`src/rtl/riscv_pipe_pkg.sv`:
```
`default_nettype none
// +----------------------------------------------------------------------------+
// | Module   : riscv_pipe_pkg                                                  |
// | Brief    : Shared encodings for the EX/MEM pipeline slice                  |
// | Revision : 1.0 - initial release                                           |
// +----------------------------------------------------------------------------+
package riscv_pipe_pkg;

    localparam logic [2:0] F3_BEQ  = 3'b000;
    localparam logic [2:0] F3_BNE  = 3'b001;
    localparam logic [2:0] F3_BLT  = 3'b100;
    localparam logic [2:0] F3_BGE  = 3'b101;
    localparam logic [2:0] F3_BLTU = 3'b110;
    localparam logic [2:0] F3_BGEU = 3'b111;

    localparam logic [1:0] RESULT_SRC_ALU = 2'd0;
    localparam logic [1:0] RESULT_SRC_MEM = 2'd1;
    localparam logic [1:0] RESULT_SRC_PC4 = 2'd2;

    localparam int         ST_W       = 1;
    localparam logic [ST_W-1:0] ST_IDLE   = 1'b0;
    localparam logic [ST_W-1:0] ST_SQUASH = 1'b1;

endpackage
`default_nettype wire

```
`src/rtl/branch_resolve.sv`:
```
`default_nettype none
// +----------------------------------------------------------------------------+
// | Module   : branch_resolve                                                  |
// | Brief    : Maps funct3 and ALU flags to the branch condition               |
// | Revision : 1.0 - initial release                                           |
// +----------------------------------------------------------------------------+
module branch_resolve
    import riscv_pipe_pkg::*;
(
    input  logic [2:0] funct3,
    input  logic       zero,
    input  logic       lt,
    input  logic       gte,
    output logic       cond
);

    // Signed compares run through slt in EX, so blt/bge read the zero flag.
    always_comb begin
        cond = 1'b0;
        case (funct3)
            F3_BEQ:  cond = zero;
            F3_BNE:  cond = ~zero;
            F3_BLT:  cond = ~zero;
            F3_BGE:  cond = zero;
            F3_BLTU: cond = lt;
            F3_BGEU: cond = gte;
            default: cond = 1'b0;
        endcase
    end

endmodule
`default_nettype wire

```
`src/rtl/ex_mem_stage.sv`:
```
`default_nettype none
// +----------------------------------------------------------------------------+
// | Module   : ex_mem_stage                                                    |
// | Brief    : EX/MEM register with branch resolve, redirect and squash FSM.   |
// |            Optional perf counters when EX_MEM_PERF_CNT_EN is defined.      |
// | Revision : 1.0 - initial release                                           |
// +----------------------------------------------------------------------------+
module ex_mem_stage
    import riscv_pipe_pkg::*;
#(
    parameter int XLEN         = 32,
    parameter int SQUASH_DEPTH = 2
) (
    input  logic            clk,
    input  logic            rst,
    input  logic            valid_i,
    input  logic            stall_i,
    input  logic            flush_i,
    input  logic [XLEN-1:0] ALUResult,
    input  logic            zero,
    input  logic            lt,
    input  logic            gte,
    input  logic [2:0]      funct3,
    input  logic            branch_i,
    input  logic            jump_i,
    input  logic [XLEN-1:0] pc_target_i,
    input  logic [XLEN-1:0] pc_plus4_i,
    input  logic [XLEN-1:0] write_data_i,
    input  logic [4:0]      rd_i,
    input  logic            reg_write_i,
    input  logic            mem_write_i,
    input  logic [1:0]      result_src_i,
    output logic            valid_o,
    output logic [XLEN-1:0] alu_result_o,
    output logic [XLEN-1:0] write_data_o,
    output logic [4:0]      rd_o,
    output logic            reg_write_o,
    output logic            mem_write_o,
    output logic [1:0]      result_src_o,
    output logic [XLEN-1:0] pc_plus4_o,
    output logic            redirect_o,
    output logic [XLEN-1:0] redirect_pc_o,
`ifdef EX_MEM_PERF_CNT_EN
    output logic [31:0]     br_cnt_o,
    output logic [31:0]     taken_cnt_o,
`endif
    output logic            squash_o
);

    localparam int             c_cnt_w = 2;
    localparam logic [c_cnt_w-1:0] c_depth = c_cnt_w'(SQUASH_DEPTH);

    logic [ST_W-1:0]    r_state;
    logic [c_cnt_w-1:0] r_cnt;
    logic               r_valid;
    logic [XLEN-1:0]    r_alu_result;
    logic [XLEN-1:0]    r_write_data;
    logic [4:0]         r_rd;
    logic               r_reg_write;
    logic               r_mem_write;
    logic [1:0]         r_result_src;
    logic [XLEN-1:0]    r_pc_plus4;
    logic               r_redirect;
    logic [XLEN-1:0]    r_redirect_pc;

    logic w_cond;
    logic w_valid_eff;
    logic w_taken;

    branch_resolve u_branch_resolve (
        .funct3 (funct3),
        .zero   (zero),
        .lt     (lt),
        .gte    (gte),
        .cond   (w_cond)
    );

    // Anything arriving while squashing is on the wrong path and becomes a bubble.
    assign w_valid_eff = valid_i & ~flush_i & (r_state == ST_IDLE);
    assign w_taken     = w_valid_eff & (jump_i | (branch_i & w_cond));

    always_ff @(posedge clk) begin
        if (rst) begin
            r_state       <= ST_IDLE;
            r_cnt         <= '0;
            r_valid       <= 1'b0;
            r_alu_result  <= '0;
            r_write_data  <= '0;
            r_rd          <= '0;
            r_reg_write   <= 1'b0;
            r_mem_write   <= 1'b0;
            r_result_src  <= '0;
            r_pc_plus4    <= '0;
            r_redirect    <= 1'b0;
            r_redirect_pc <= '0;
        end else if (flush_i) begin
            r_state     <= ST_IDLE;
            r_cnt       <= '0;
            r_valid     <= 1'b0;
            r_reg_write <= 1'b0;
            r_mem_write <= 1'b0;
            r_redirect  <= 1'b0;
        end else if (stall_i) begin
            r_redirect <= 1'b0;
        end else begin
            r_valid     <= w_valid_eff;
            r_reg_write <= reg_write_i & w_valid_eff;
            r_mem_write <= mem_write_i & w_valid_eff;
            r_redirect  <= w_taken;
            if (w_valid_eff) begin
                r_alu_result <= ALUResult;
                r_write_data <= write_data_i;
                r_rd         <= rd_i;
                r_result_src <= result_src_i;
                r_pc_plus4   <= pc_plus4_i;
            end
            if (w_taken) begin
                r_redirect_pc <= pc_target_i;
            end
            case (r_state)
                ST_IDLE: begin
                    if (w_taken) begin
                        r_state <= ST_SQUASH;
                        r_cnt   <= c_depth;
                    end
                end
                ST_SQUASH: begin
                    if (r_cnt <= 2'd1) begin
                        r_state <= ST_IDLE;
                        r_cnt   <= '0;
                    end else begin
                        r_cnt <= r_cnt - 2'd1;
                    end
                end
                default: begin
                    r_state <= ST_IDLE;
                    r_cnt   <= '0;
                end
            endcase
        end
    end

`ifdef EX_MEM_PERF_CNT_EN
    logic [31:0] r_br_cnt;
    logic [31:0] r_taken_cnt;

    always_ff @(posedge clk) begin
        if (rst) begin
            r_br_cnt    <= '0;
            r_taken_cnt <= '0;
        end else if (!stall_i && !flush_i) begin
            if (w_valid_eff && (branch_i || jump_i)) begin
                r_br_cnt <= r_br_cnt + 32'd1;
            end
            if (w_taken) begin
                r_taken_cnt <= r_taken_cnt + 32'd1;
            end
        end
    end

    assign br_cnt_o    = r_br_cnt;
    assign taken_cnt_o = r_taken_cnt;
`endif

    assign valid_o       = r_valid;
    assign alu_result_o  = r_alu_result;
    assign write_data_o  = r_write_data;
    assign rd_o          = r_rd;
    assign reg_write_o   = r_reg_write;
    assign mem_write_o   = r_mem_write;
    assign result_src_o  = r_result_src;
    assign pc_plus4_o    = r_pc_plus4;
    assign redirect_o    = r_redirect;
    assign redirect_pc_o = r_redirect_pc;
    assign squash_o      = (r_state == ST_SQUASH);

endmodule
`default_nettype wire
```
`config.mk`:
```
export PLATFORM = asap7
export DESIGN_NAME = ex_mem_stage
export DESIGN_NICKNAME = d
export VERILOG_FILES = /design/src/rtl/riscv_pipe_pkg.sv /design/src/rtl/branch_resolve.sv /design/src/rtl/ex_mem_stage.sv
export SDC_FILE = /design/constraint.sdc
export NUM_CORES = 1
export LEC_CHECK = 0
export ABC_AREA = 1
export BUFFER_PORTS_ARGS = -buffer_cell BUFx2_ASAP7_75t_R
export CAP_MARGIN = 15
export CELL_PAD_IN_SITES_DETAIL_PLACEMENT = 1
export CELL_PAD_IN_SITES_GLOBAL_PLACEMENT = 2
export CORE_ASPECT_RATIO = 1.2
export CORE_MARGIN = 1
export CORE_UTILIZATION = 25
export CORNER = BC
export CTS_BUF_LIST = BUFx4_ASAP7_75t_R BUFx8_ASAP7_75t_R BUFx16f_ASAP7_75t_R
export DETAILED_ROUTE_END_ITERATION = 16
export GPL_ROUTABILITY_DRIVEN = 0
export PLACE_DENSITY = 0.81
export REMOVE_ABC_BUFFERS = 1
export SLEW_MARGIN = 20
export SYNTH_ARGS = -nofsm -noshare
export SYNTH_HDL_FRONTEND = slang
export SYNTH_SLANG_ARGS = --single-unit
```
`constraint.sdc`:
```
# times in ps, capacitances in fF
create_clock -name clk -period 280 [get_ports clk]
set_clock_uncertainty 20 [all_clocks]
set_input_delay 28 -clock clk [delete_from_list [all_inputs] [get_ports clk]]
set_output_delay 28 -clock clk [all_outputs]
set_load 1 [all_outputs]
```
==> run summary, run 1 <==
Top cell type's share of synthesized area -> 0.475
Max Freq -> 3.92 GHz
H-tree depth -> 4
Clock sinks -> 142
Worst skew pair latency -> 81 ps
Critical Path RT -> 328 ps
Worst setup SP type -> flip-flop
Iter 0 DRT Violations -> 87
Number of global-route vias before repair -> 7797
FF+latch count, synth -> 142
Sequential-to-total area share from yosys stat -> 0.475
First-pass GRT wire length -> 3980 um
Via/cell ratio -> 5.52
Routed Antenna Nets -> 0
Share of layout cells above drive strength 1 -> 0.750
Site Rows -> 75
Unrepaired setup endpoints after global routing -> false
Rel. slew slack -> 0.680
Pwr dens -> 15800 mW/mm^2
CTS tree -> done
Final setup vio count -> 0
Most numerous cell in the Yosys netlist -> OA21x2
Die Area -> 428 sq um
Setup_tns -> 0 ps
Violated checks -> hold timing
Synth area leaders -> DFFHQNx1 (48%), OA21x2 (24%), INVx1 (7.5%)
Leakage -> 103 nW
Leading area contributor after synthesis -> DFFHQNx1
Slew Viols, Final -> 0
Tmin final -> 255 ps
Mapped Area -> 87.1 sq um
GRT Total Usage -> 0.0745
Avg Synthesized Cell Area -> 0.130 sq um
Post-route setup slack -> 25.0 ps
Detailed-placement wirelength estimate -> 1740 um
# IOs -> 290
Layout area overhead -> 76.8%
Crit path largest cell delay -> 49 ps
Largest net degree at the start of global routing -> 42
Wirelength per Cell -> 1.93 um
Synth warn -> 1
Fin util -> 0.447
Cells along the critical path -> INVx3 -> NOR2x1 -> AND2x4 -> NAND2x2 -> BUFx6f -> OAI21x1 -> BUFx2 -> NOR2x2 -> BUFx2
I/O Buffers -> 289
Place WS -> 52.0 ps
Postcts setup bufs -> 0
Post-synth cell types -> 23
Fillers -> 2424
Outcome -> complete, but fails checks
Endpoint class of the critical path -> flip-flop
Initial core utilization -> 0.253
CTS max path bufs -> 2
Final worst-path cycle share -> 0.911
Die Y -> 22.5 um
Max_cap viols -> 0
Async S/R FF share, synth -> 0
Crit Path Class -> flip-flop to flip-flop
VDD IR-drop max -> 0.00589 V
Total gr overflow -> 0
Root Driver -> BUFx4
Final Net Count -> 1594
Total number of vias -> 8873
CTS Buf Count -> 17
Post-synth top cells -> OA21x2 (206), INVx1 (149), DFFHQNx1 (142)
Worst Path Arrival -> 303 ps
Predominant post-synthesis flop cell -> DFFHQNx1
Gate count after technology mapping -> 669
Final hold vios -> 129
Worst Max-Slew Pin Slew -> 102 ps
PostCTS Resize Cnt -> 0
Worst Hold Class -> input pin to flip-flop
ANT cells -> 0
Total wire length -> 3100 um
Clk pin slew, worst setup/hold paths -> 12 ps
Die Wd -> 19.0 um
Hold Worst Slack -> -29.0 ps
Core ar. -> 344 sq um
CP max-delay cell -> DFFHQNx1
Largest fanout on the critical path -> 32
CP most frequent cell -> BUFx2
DRT Pass-1 Iters -> 3
Post-route DRC -> 0
CTS Hold Bufs -> 225
## sequential cells by signal, indices dropped and copies added, names as in the netlist, 2 cells and up
| signal | cells |
|---|---|
| result_src_o | 2 |
| write_data_o | 32 |
| redirect_pc_o | 32 |
| alu_result_o | 32 |
| rd_o | 5 |
| r_cnt | 2 |
| pc_plus4_o | 32 |
## cell type report
cell class	count	area, sq um	area share
clock buffer	26	7.54	0.0489
clock inverter	5	0.321	0.00208
inverter	151	6.69	0.0434
multi-input combinational	333	34.8	0.226
sequential	142	41.4	0.269
tap	150	4.37	0.0284
timing repair buffer	799	58.9	0.383
## routing by layer
layer  wire (um)  up-vias  GRT usage
M7             0        -          0
M4           277      167     0.0390
M1             -     3632          -
M3          1570      461      0.148
M6             0        0          0
M2          1080     4613      0.142
M5           167        0     0.0377
## layout by cell type, fill, tap and decap left out, drive strengths merged
cell type,n
BUF,825
AOI21,7
NOR2,37
OAI21,34
OA211,1
AND2,37
AO21,2
OA21,206
OR2,2
OR4,1
DFFHQN,142
NAND2,4
INV,156
AO32,2
## critical path, delay by kind of cell (launching register included)
kind,cells,cell delay [ps]
AND/OR/NAND/NOR,4,75
AO/OA/AOI/OAI,1,11
flip-flops,1,49
buffers and inverters,4,66
## power by group
group	internal [W]	switching, W	total (W)
logic	0.000270	0.000170	0.000440
registers	0.000818	0.0000140	0.000832
clock network	0.000791	0.000373	0.00116
## path summary, 6_finish.rpt
path / from / end / slack, ps / cells past startpoint
max: squash_o$_SDFFE_PP0N_ / redirect_pc_o[21]$_SDFFE_PP0P_ / 25 / 9
min: mem_write_i / mem_write_o$_SDFFE_PP0N_ / -29 / 4
max reg2reg: squash_o$_SDFFE_PP0N_ / redirect_pc_o[21]$_SDFFE_PP0P_ / 25 / 9
min reg2reg: r_cnt[1]$_SDFFE_PP0P_ / r_cnt[1]$_SDFFE_PP0P_ / 34 / 2
## metrics by stage
stage | area (sq um) | std cells | total power [W] | hold slack, ps
floorplan | 82.8 | 626 | 0.00105 | 11.3
global placement | 110 | 1081 | 0.00114 | 20.8
detailed placement | 110 | 1081 | 0.00114 | 20.3
CTS | 134 | 1337 | 0.00236 | -60.2
global route | 154 | 1606 | 0.00250 | -32.0
finish | 154 | 1606 | 0.00243 | -29.0
## cells by family (layout without fill, tap and decap cells)
family	count (synthesis)	in the layout	synth area share
AO/OA/AOI/OAI	252	252	0.302
buffers and inverters	194	981	0.126
flip-flops	142	142	0.475
AND/OR/NAND/NOR	81	81	0.0969
(Power assumes the default switching activity.)
==> run 2, diff against run 1 <==
--- a/config.mk
+++ b/config.mk
@@ -7,7 +7,7 @@
 export LEC_CHECK = 0
 export ABC_AREA = 1
 export BUFFER_PORTS_ARGS = -buffer_cell BUFx2_ASAP7_75t_R
-export CAP_MARGIN = 15
+export CAP_MARGIN = 20
 export CELL_PAD_IN_SITES_DETAIL_PLACEMENT = 1
 export CELL_PAD_IN_SITES_GLOBAL_PLACEMENT = 2
 export CORE_ASPECT_RATIO = 1.2
@@ -17,9 +17,10 @@
 export CTS_BUF_LIST = BUFx4_ASAP7_75t_R BUFx8_ASAP7_75t_R BUFx16f_ASAP7_75t_R
 export DETAILED_ROUTE_END_ITERATION = 16
 export GPL_ROUTABILITY_DRIVEN = 0
-export PLACE_DENSITY = 0.81
-export REMOVE_ABC_BUFFERS = 1
+export PLACE_DENSITY = 0.79
 export SLEW_MARGIN = 20
 export SYNTH_ARGS = -nofsm -noshare
 export SYNTH_HDL_FRONTEND = slang
+export SYNTH_HIERARCHICAL = 1
+export SYNTH_MINIMUM_KEEP_SIZE = 0
 export SYNTH_SLANG_ARGS = --single-unit
==> run 2 against run 1 <==
- the run still ends with hold timing unresolved
- total power is 1.7% lower
- fmax is 6.5% lower
- synthesized area is 6.3% higher
- final cell count is 0.87% higher
- cell area is 3.9% higher
- critical path depth is 1 lower
- worst hold slack worse by 26 ps
- global-route usage is 0.42 points lower
- die area is 5.7% higher
- count of clock-buffer cells in the layout is 1 lower
- non-clock buffer count is 7 higher
- critical path type unchanged
- critical endpoint is now write_data_o[30]$_SDFFE_PP0P_
==> run summary, run 2 <==
ANT cells -> 0
Final Net Count -> 1603
Initial core utilization -> 0.255
Root Driver -> BUFx4
Crit path largest cell delay -> 53 ps
Post-route setup slack -> 7.20 ps
Predominant post-synthesis flop cell -> DFFHQNx1
Die Area -> 452 sq um
CTS tree -> done
Final setup vio count -> 0
Fillers -> 2465
Max_cap viols -> 0
Postcts setup bufs -> 0
Leading area contributor after synthesis -> DFFHQNx1
Setup_tns -> 0 ps
Critical Path RT -> 328 ps
Most frequent cells in the layout -> BUFx2 (788), INVx1 (149), DFFHQNx1 (142)
Slew Viols, Final -> 0
Violated checks -> hold timing
Async S/R FF share, synth -> 0
CP most frequent cell -> BUFx2
Commonest non-fill, non-tap cell in the layout -> BUFx2
Hold Worst Slack -> -55.3 ps
Total number of vias -> 8883
Syn_nets -> 823
Placed instance count -> 1088
Post-synth cell types -> 23
Post-route DRC -> 0
CP delay by family, top -> buffers and inverters
Mapped Area -> 92.6 sq um
Pwr dens -> 15000 mW/mm^2
Largest net degree at the start of global routing -> 67
Final hold vios -> 142
Leakage -> 92.2 nW
CP max-delay cell -> DFFHQNx1
Rel. slew slack -> 0.415
Unrepaired setup endpoints after global routing -> false
Final non-filler cell total -> 1620
First-pass GRT wire length -> 3990 um
Worst Hold Class -> input pin to flip-flop
Final worst-path cycle share -> 0.974
CTS max path bufs -> 2
Die Wd -> 19.6 um
Clk pin slew, worst setup/hold paths -> 12 ps
Place WS -> 51.1 ps
Via/cell ratio -> 5.48
H-tree depth -> 4
# IOs -> 290
Sequential-to-total area share from yosys stat -> 0.447
Wire length on M2 -> 1100 um
CTS Buf Count -> 17
Most numerous cell in the Yosys netlist -> INVx1
Max Freq -> 3.67 GHz
Total gr overflow -> 0
Outcome -> complete, but fails checks
Top cell type's share of synthesized area -> 0.447
Worst Max-Slew Pin Slew -> 187 ps
I/O Buffers -> 289
Gate count after technology mapping -> 673
DR WL M3 -> 1510 um
Tmin final -> 273 ps
Layout area overhead -> 72.8%
Worst skew pair latency -> 79 ps
Die Y -> 23.1 um
Site Rows -> 77
Wirelength per Cell -> 1.94 um
Endpoint class of the critical path -> flip-flop
CTS Hold Bufs -> 228
Synth area leaders -> DFFHQNx1 (45%), AOI211x1 (19%), NOR2x1 (13%)
Post-synth top cells -> INVx1 (150), DFFHQNx1 (142), NOR2x1 (140)
Share of layout cells above drive strength 1 -> 0.603
DRT Pass-1 Iters -> 4
Iter 0 DRT Violations -> 87
Cells along the critical path -> NAND2x2 -> NOR2x2 -> INVx5 -> BUFx24 -> NOR2x1 -> BUFx2 -> AOI211x1 -> BUFx2
Worst setup SP type -> flip-flop
GRT Total Usage -> 0.0703
Worst Path Arrival -> 321 ps
Total wire length -> 3140 um
VDD IR-drop max -> 0.00566 V
Routed Antenna Nets -> 0
Detailed-placement wirelength estimate -> 1780 um
FF+latch count, synth -> 142
Largest fanout on the critical path -> 66
Core ar. -> 364 sq um
Buf/Inv on CP -> 4
Fin util -> 0.440
Total Power -> 0.00239 W
PostCTS Resize Cnt -> 0
Number of global-route vias before repair -> 7758
Synth warn -> 33
Clock sinks -> 142
Crit Path Class -> flip-flop to flip-flop
M4 wire len -> 395 um
Avg Synthesized Cell Area -> 0.138 sq um
[run 2: final cells by class]
cell class	count	area, sq um	area share
timing repair buffer	806	59.7	0.373
multi-input combinational	333	39.9	0.249
clock inverter	7	0.642	0.00401
clock buffer	25	7.22	0.0451
inverter	153	6.79	0.0424
sequential	142	41.4	0.259
tap	154	4.49	0.0281
[run 2: worst paths after layout]
check                                                     end  slack [ps]  depth (start not counted)             startpoint
worst max register to register  write_data_o[30]$_SDFFE_PP0P_           7                          8  squash_o$_SDFFE_PP0N_
worst min register to register          r_cnt[1]$_SDFFE_PP0P_          19                          1  r_cnt[1]$_SDFFE_PP0P_
worst min-delay path                     rd_o[2]$_SDFFE_PP0P_         -55                          3                rd_i[2]
worst max-delay path            write_data_o[30]$_SDFFE_PP0P_           7                          8  squash_o$_SDFFE_PP0N_
[run 2: cell families (layout without fill, tap and decap cells)]
group | after synthesis | in the layout | synth area share
AO/OA/AOI/OAI | 149 | 149 | 0.254
buffers and inverters | 198 | 991 | 0.123
flip-flops | 142 | 142 | 0.447
AND/OR/NAND/NOR | 184 | 184 | 0.177
[run 2: worst min-delay path, delay by kind of cell]
family                 cells  cell delay (ps)
AO/OA/AOI/OAI              1                7
AND/OR/NAND/NOR            1                8
buffers and inverters      1               11
[run 2: layer usage]
metal,share of wire,up-vias,GRT usage
M4,0.13,131,0.0538
M7,0,-,0
M1,-,3650,-
M6,0,0,0
M2,0.35,4605,0.142
M5,0.042,0,0.0296
M3,0.48,497,0.125
[run 2: power by group]
part	leakage, nW	internal, W	switching, W	total [W]
clock	7.72	0.000767	0.000388	0.00116
sequential	23.2	0.000818	0.0000258	0.000843
combinational	61.3	0.000225	0.000169	0.000394
[run 2: per-stage QoR]
| step | hold slack [ps] | instance area (sq um) |
|---|---|---|
| 3_5_place_dp | 18.8 | 116 |
| 4_1_cts | -61.2 | 140 |
| 2_1_floorplan | 8.85 | 92.6 |
| 6_report | -55.3 | 160 |
| 5_1_grt | -59.5 | 160 |
| 3_3_place_gp | 18.7 | 116 |
==> run 3, diff against run 2 <==
--- a/config.mk
+++ b/config.mk
@@ -17,6 +17,7 @@
 export CTS_BUF_LIST = BUFx4_ASAP7_75t_R BUFx8_ASAP7_75t_R BUFx16f_ASAP7_75t_R
 export DETAILED_ROUTE_END_ITERATION = 16
 export GPL_ROUTABILITY_DRIVEN = 0
+export MAX_ROUTING_LAYER = M5
 export PLACE_DENSITY = 0.79
 export SLEW_MARGIN = 20
 export SYNTH_ARGS = -nofsm -noshare
==> run 3 against run 2 <==
- the run still ends with hold timing unresolved
- flip-flop and latch count did not move
- non-clock buffer count fell by 6
- worst hold slack worse by 0.33 ps
- total power shrank 3.1%
- sequential power barely moved
- via count is 1.4% lower
- critical path type unchanged
- critical endpoint is now write_data_o[10]$_SDFFE_PP0P_
==> run summary, run 3 (synthesized netlist as in run 2, its figures left out) <==
Routed Antenna Nets -> 0
Storage element area -> 41.4 sq um
Total wire length -> 3100 um
Die Area -> 452 sq um
Place WS -> 48.8 ps
PostCTS Resize Cnt -> 0
Die Wd -> 19.6 um
Hold Worst Slack -> -55.6 ps
Largest fanout on the critical path -> 37
Wire length on M2 -> 1150 um
Post-route DRC -> 0
VDD IR-drop max -> 0.00629 V
Final non-filler cell total -> 1611
GRT Total Usage -> 0.0916
M4 wire len -> 352 um
Most frequent cells in the layout -> BUFx2 (784), INVx1 (149), DFFHQNx1 (142)
Root Driver -> BUFx4
Final setup vio count -> 0
ANT cells -> 0
Crit Path Class -> flip-flop to flip-flop
DR WL M3 -> 1490 um
# IOs -> 290
Worst Max-Slew Pin Slew -> 165 ps
CTS max path bufs -> 2
CTS tree -> done
Critical Path RT -> 330 ps
Final hold vios -> 142
Fillers -> 2488
Initial core utilization -> 0.255
Commonest non-fill, non-tap cell in the layout -> BUFx2
Multi-input logic area -> 39.9 sq um
Total gr overflow -> 0
CTS Buf Count -> 17
Placed instance count -> 1086
Core ar. -> 364 sq um
Post-route setup slack -> 19.1 ps
Largest net degree at the start of global routing -> 53
Slew Viols, Final -> 0
DRT Pass-1 Iters -> 4
Violated checks -> hold timing
Number of global-route vias before repair -> 7718
Setup_tns -> 0 ps
Endpoint class of the critical path -> flip-flop
Final Net Count -> 1597
First-pass GRT wire length -> 4010 um
Rel. slew slack -> 0.484
Outcome -> complete, but fails checks
Site Rows -> 77
Wirelength per Cell -> 1.92 um
Tmin final -> 261 ps
Die Y -> 23.1 um
Worst Path Arrival -> 311 ps
Worst Hold Class -> input pin to flip-flop
Unrepaired setup endpoints after global routing -> false
Layout area overhead -> 71.8%
Final worst-path cycle share -> 0.932
Clk pin slew, worst setup/hold paths -> 11 ps
Share of layout cells above drive strength 1 -> 0.601
Via/cell ratio -> 5.44
Worst skew pair latency -> 80 ps
Iter 0 DRT Violations -> 118
Max_cap viols -> 0
Max Freq -> 3.83 GHz
Clock sinks -> 142
Leakage -> 91.4 nW
Worst setup SP type -> flip-flop
H-tree depth -> 4
Total number of vias -> 8759
Pwr dens -> 14600 mW/mm^2
Detailed-placement wirelength estimate -> 1770 um
I/O Buffers -> 289
==> run 3: cell count changes in the layout (fill, tap and decap cells not counted), sizes merged <==
cell | before | now
BUF | 831 | 822
==> run 3: final timing paths <==
path,startpoint,end,cells after the start,slack [ps]
worst max-delay path,squash_o$_SDFFE_PP0N_,write_data_o[10]$_SDFFE_PP0P_,8,19
worst min-delay path,ALUResult[23],alu_result_o[23]$_SDFFE_PP0P_,3,-56
worst max register to register,squash_o$_SDFFE_PP0N_,write_data_o[10]$_SDFFE_PP0P_,8,19
worst min register to register,r_cnt[1]$_SDFFE_PP0P_,r_cnt[1]$_SDFFE_PP0P_,1,19
==> run 3: critical path, stage by stage (launching register included) <==
cell      delay [ps]
DFFHQNx1          52
NAND2x2           18
NOR2x2            22
INVx5             27
BUFx6f            33
NOR2x1            13
BUFx2             16
AOI211x1          11
BUFx2             19
==> run 3: layout make-up <==
cell class / count / share of cell area
clock buffers: 22 / 0.0421
repair buffers: 800 / 0.373
multi-input cells: 333 / 0.251
clock inverters: 7 / 0.00321
flip-flops and latches: 142 / 0.260
inverters: 153 / 0.0427
well taps: 154 / 0.0282
==> run 3: power by group <==
| part | leakage [nW] | internal (W) | total, W | switching (W) |
|---|---|---|---|---|
| Clock | 7.09 | 0.000715 | 0.00108 | 0.000368 |
| Combinational | 61.1 | 0.000223 | 0.000392 | 0.000169 |
| Sequential | 23.2 | 0.000818 | 0.000844 | 0.0000259 |
| Total | 91.4 | 0.00176 | 0.00232 | 0.000563 |
==> run 3: routing by layer <==
layer,up-vias,GRT usage,share of wire
M1,3635,-,-
M2,4532,0.147,0.37
M3,467,0.125,0.48
M4,125,0.0510,0.11
M5,0,0.0265,0.036
M6,0,-,0
M7,-,-,0
==> run 3: through the flow <==
| stage | total power [W] | hold WS, ps | area (sq um) | util |
|---|---|---|---|---|
| floorplan | 0.00101 | 8.85 | 92.6 | - |
| CTS | 0.00226 | -60.1 | 139 | 0.383 |
| global route | 0.00238 | -58.7 | 159 | 0.437 |
| global placement | 0.00111 | 19.7 | 116 | 0.318 |
| finish | 0.00232 | -55.6 | 159 | 0.437 |
| detailed placement | 0.00111 | 18.9 | 116 | 0.318 |
==> run 3: what timing repair did <==
action	CTS	global route
hold buffers	224	272
setup buffers	0	0
endpoints found under the hold margin	142	142
setup endpoints to repair	0	0
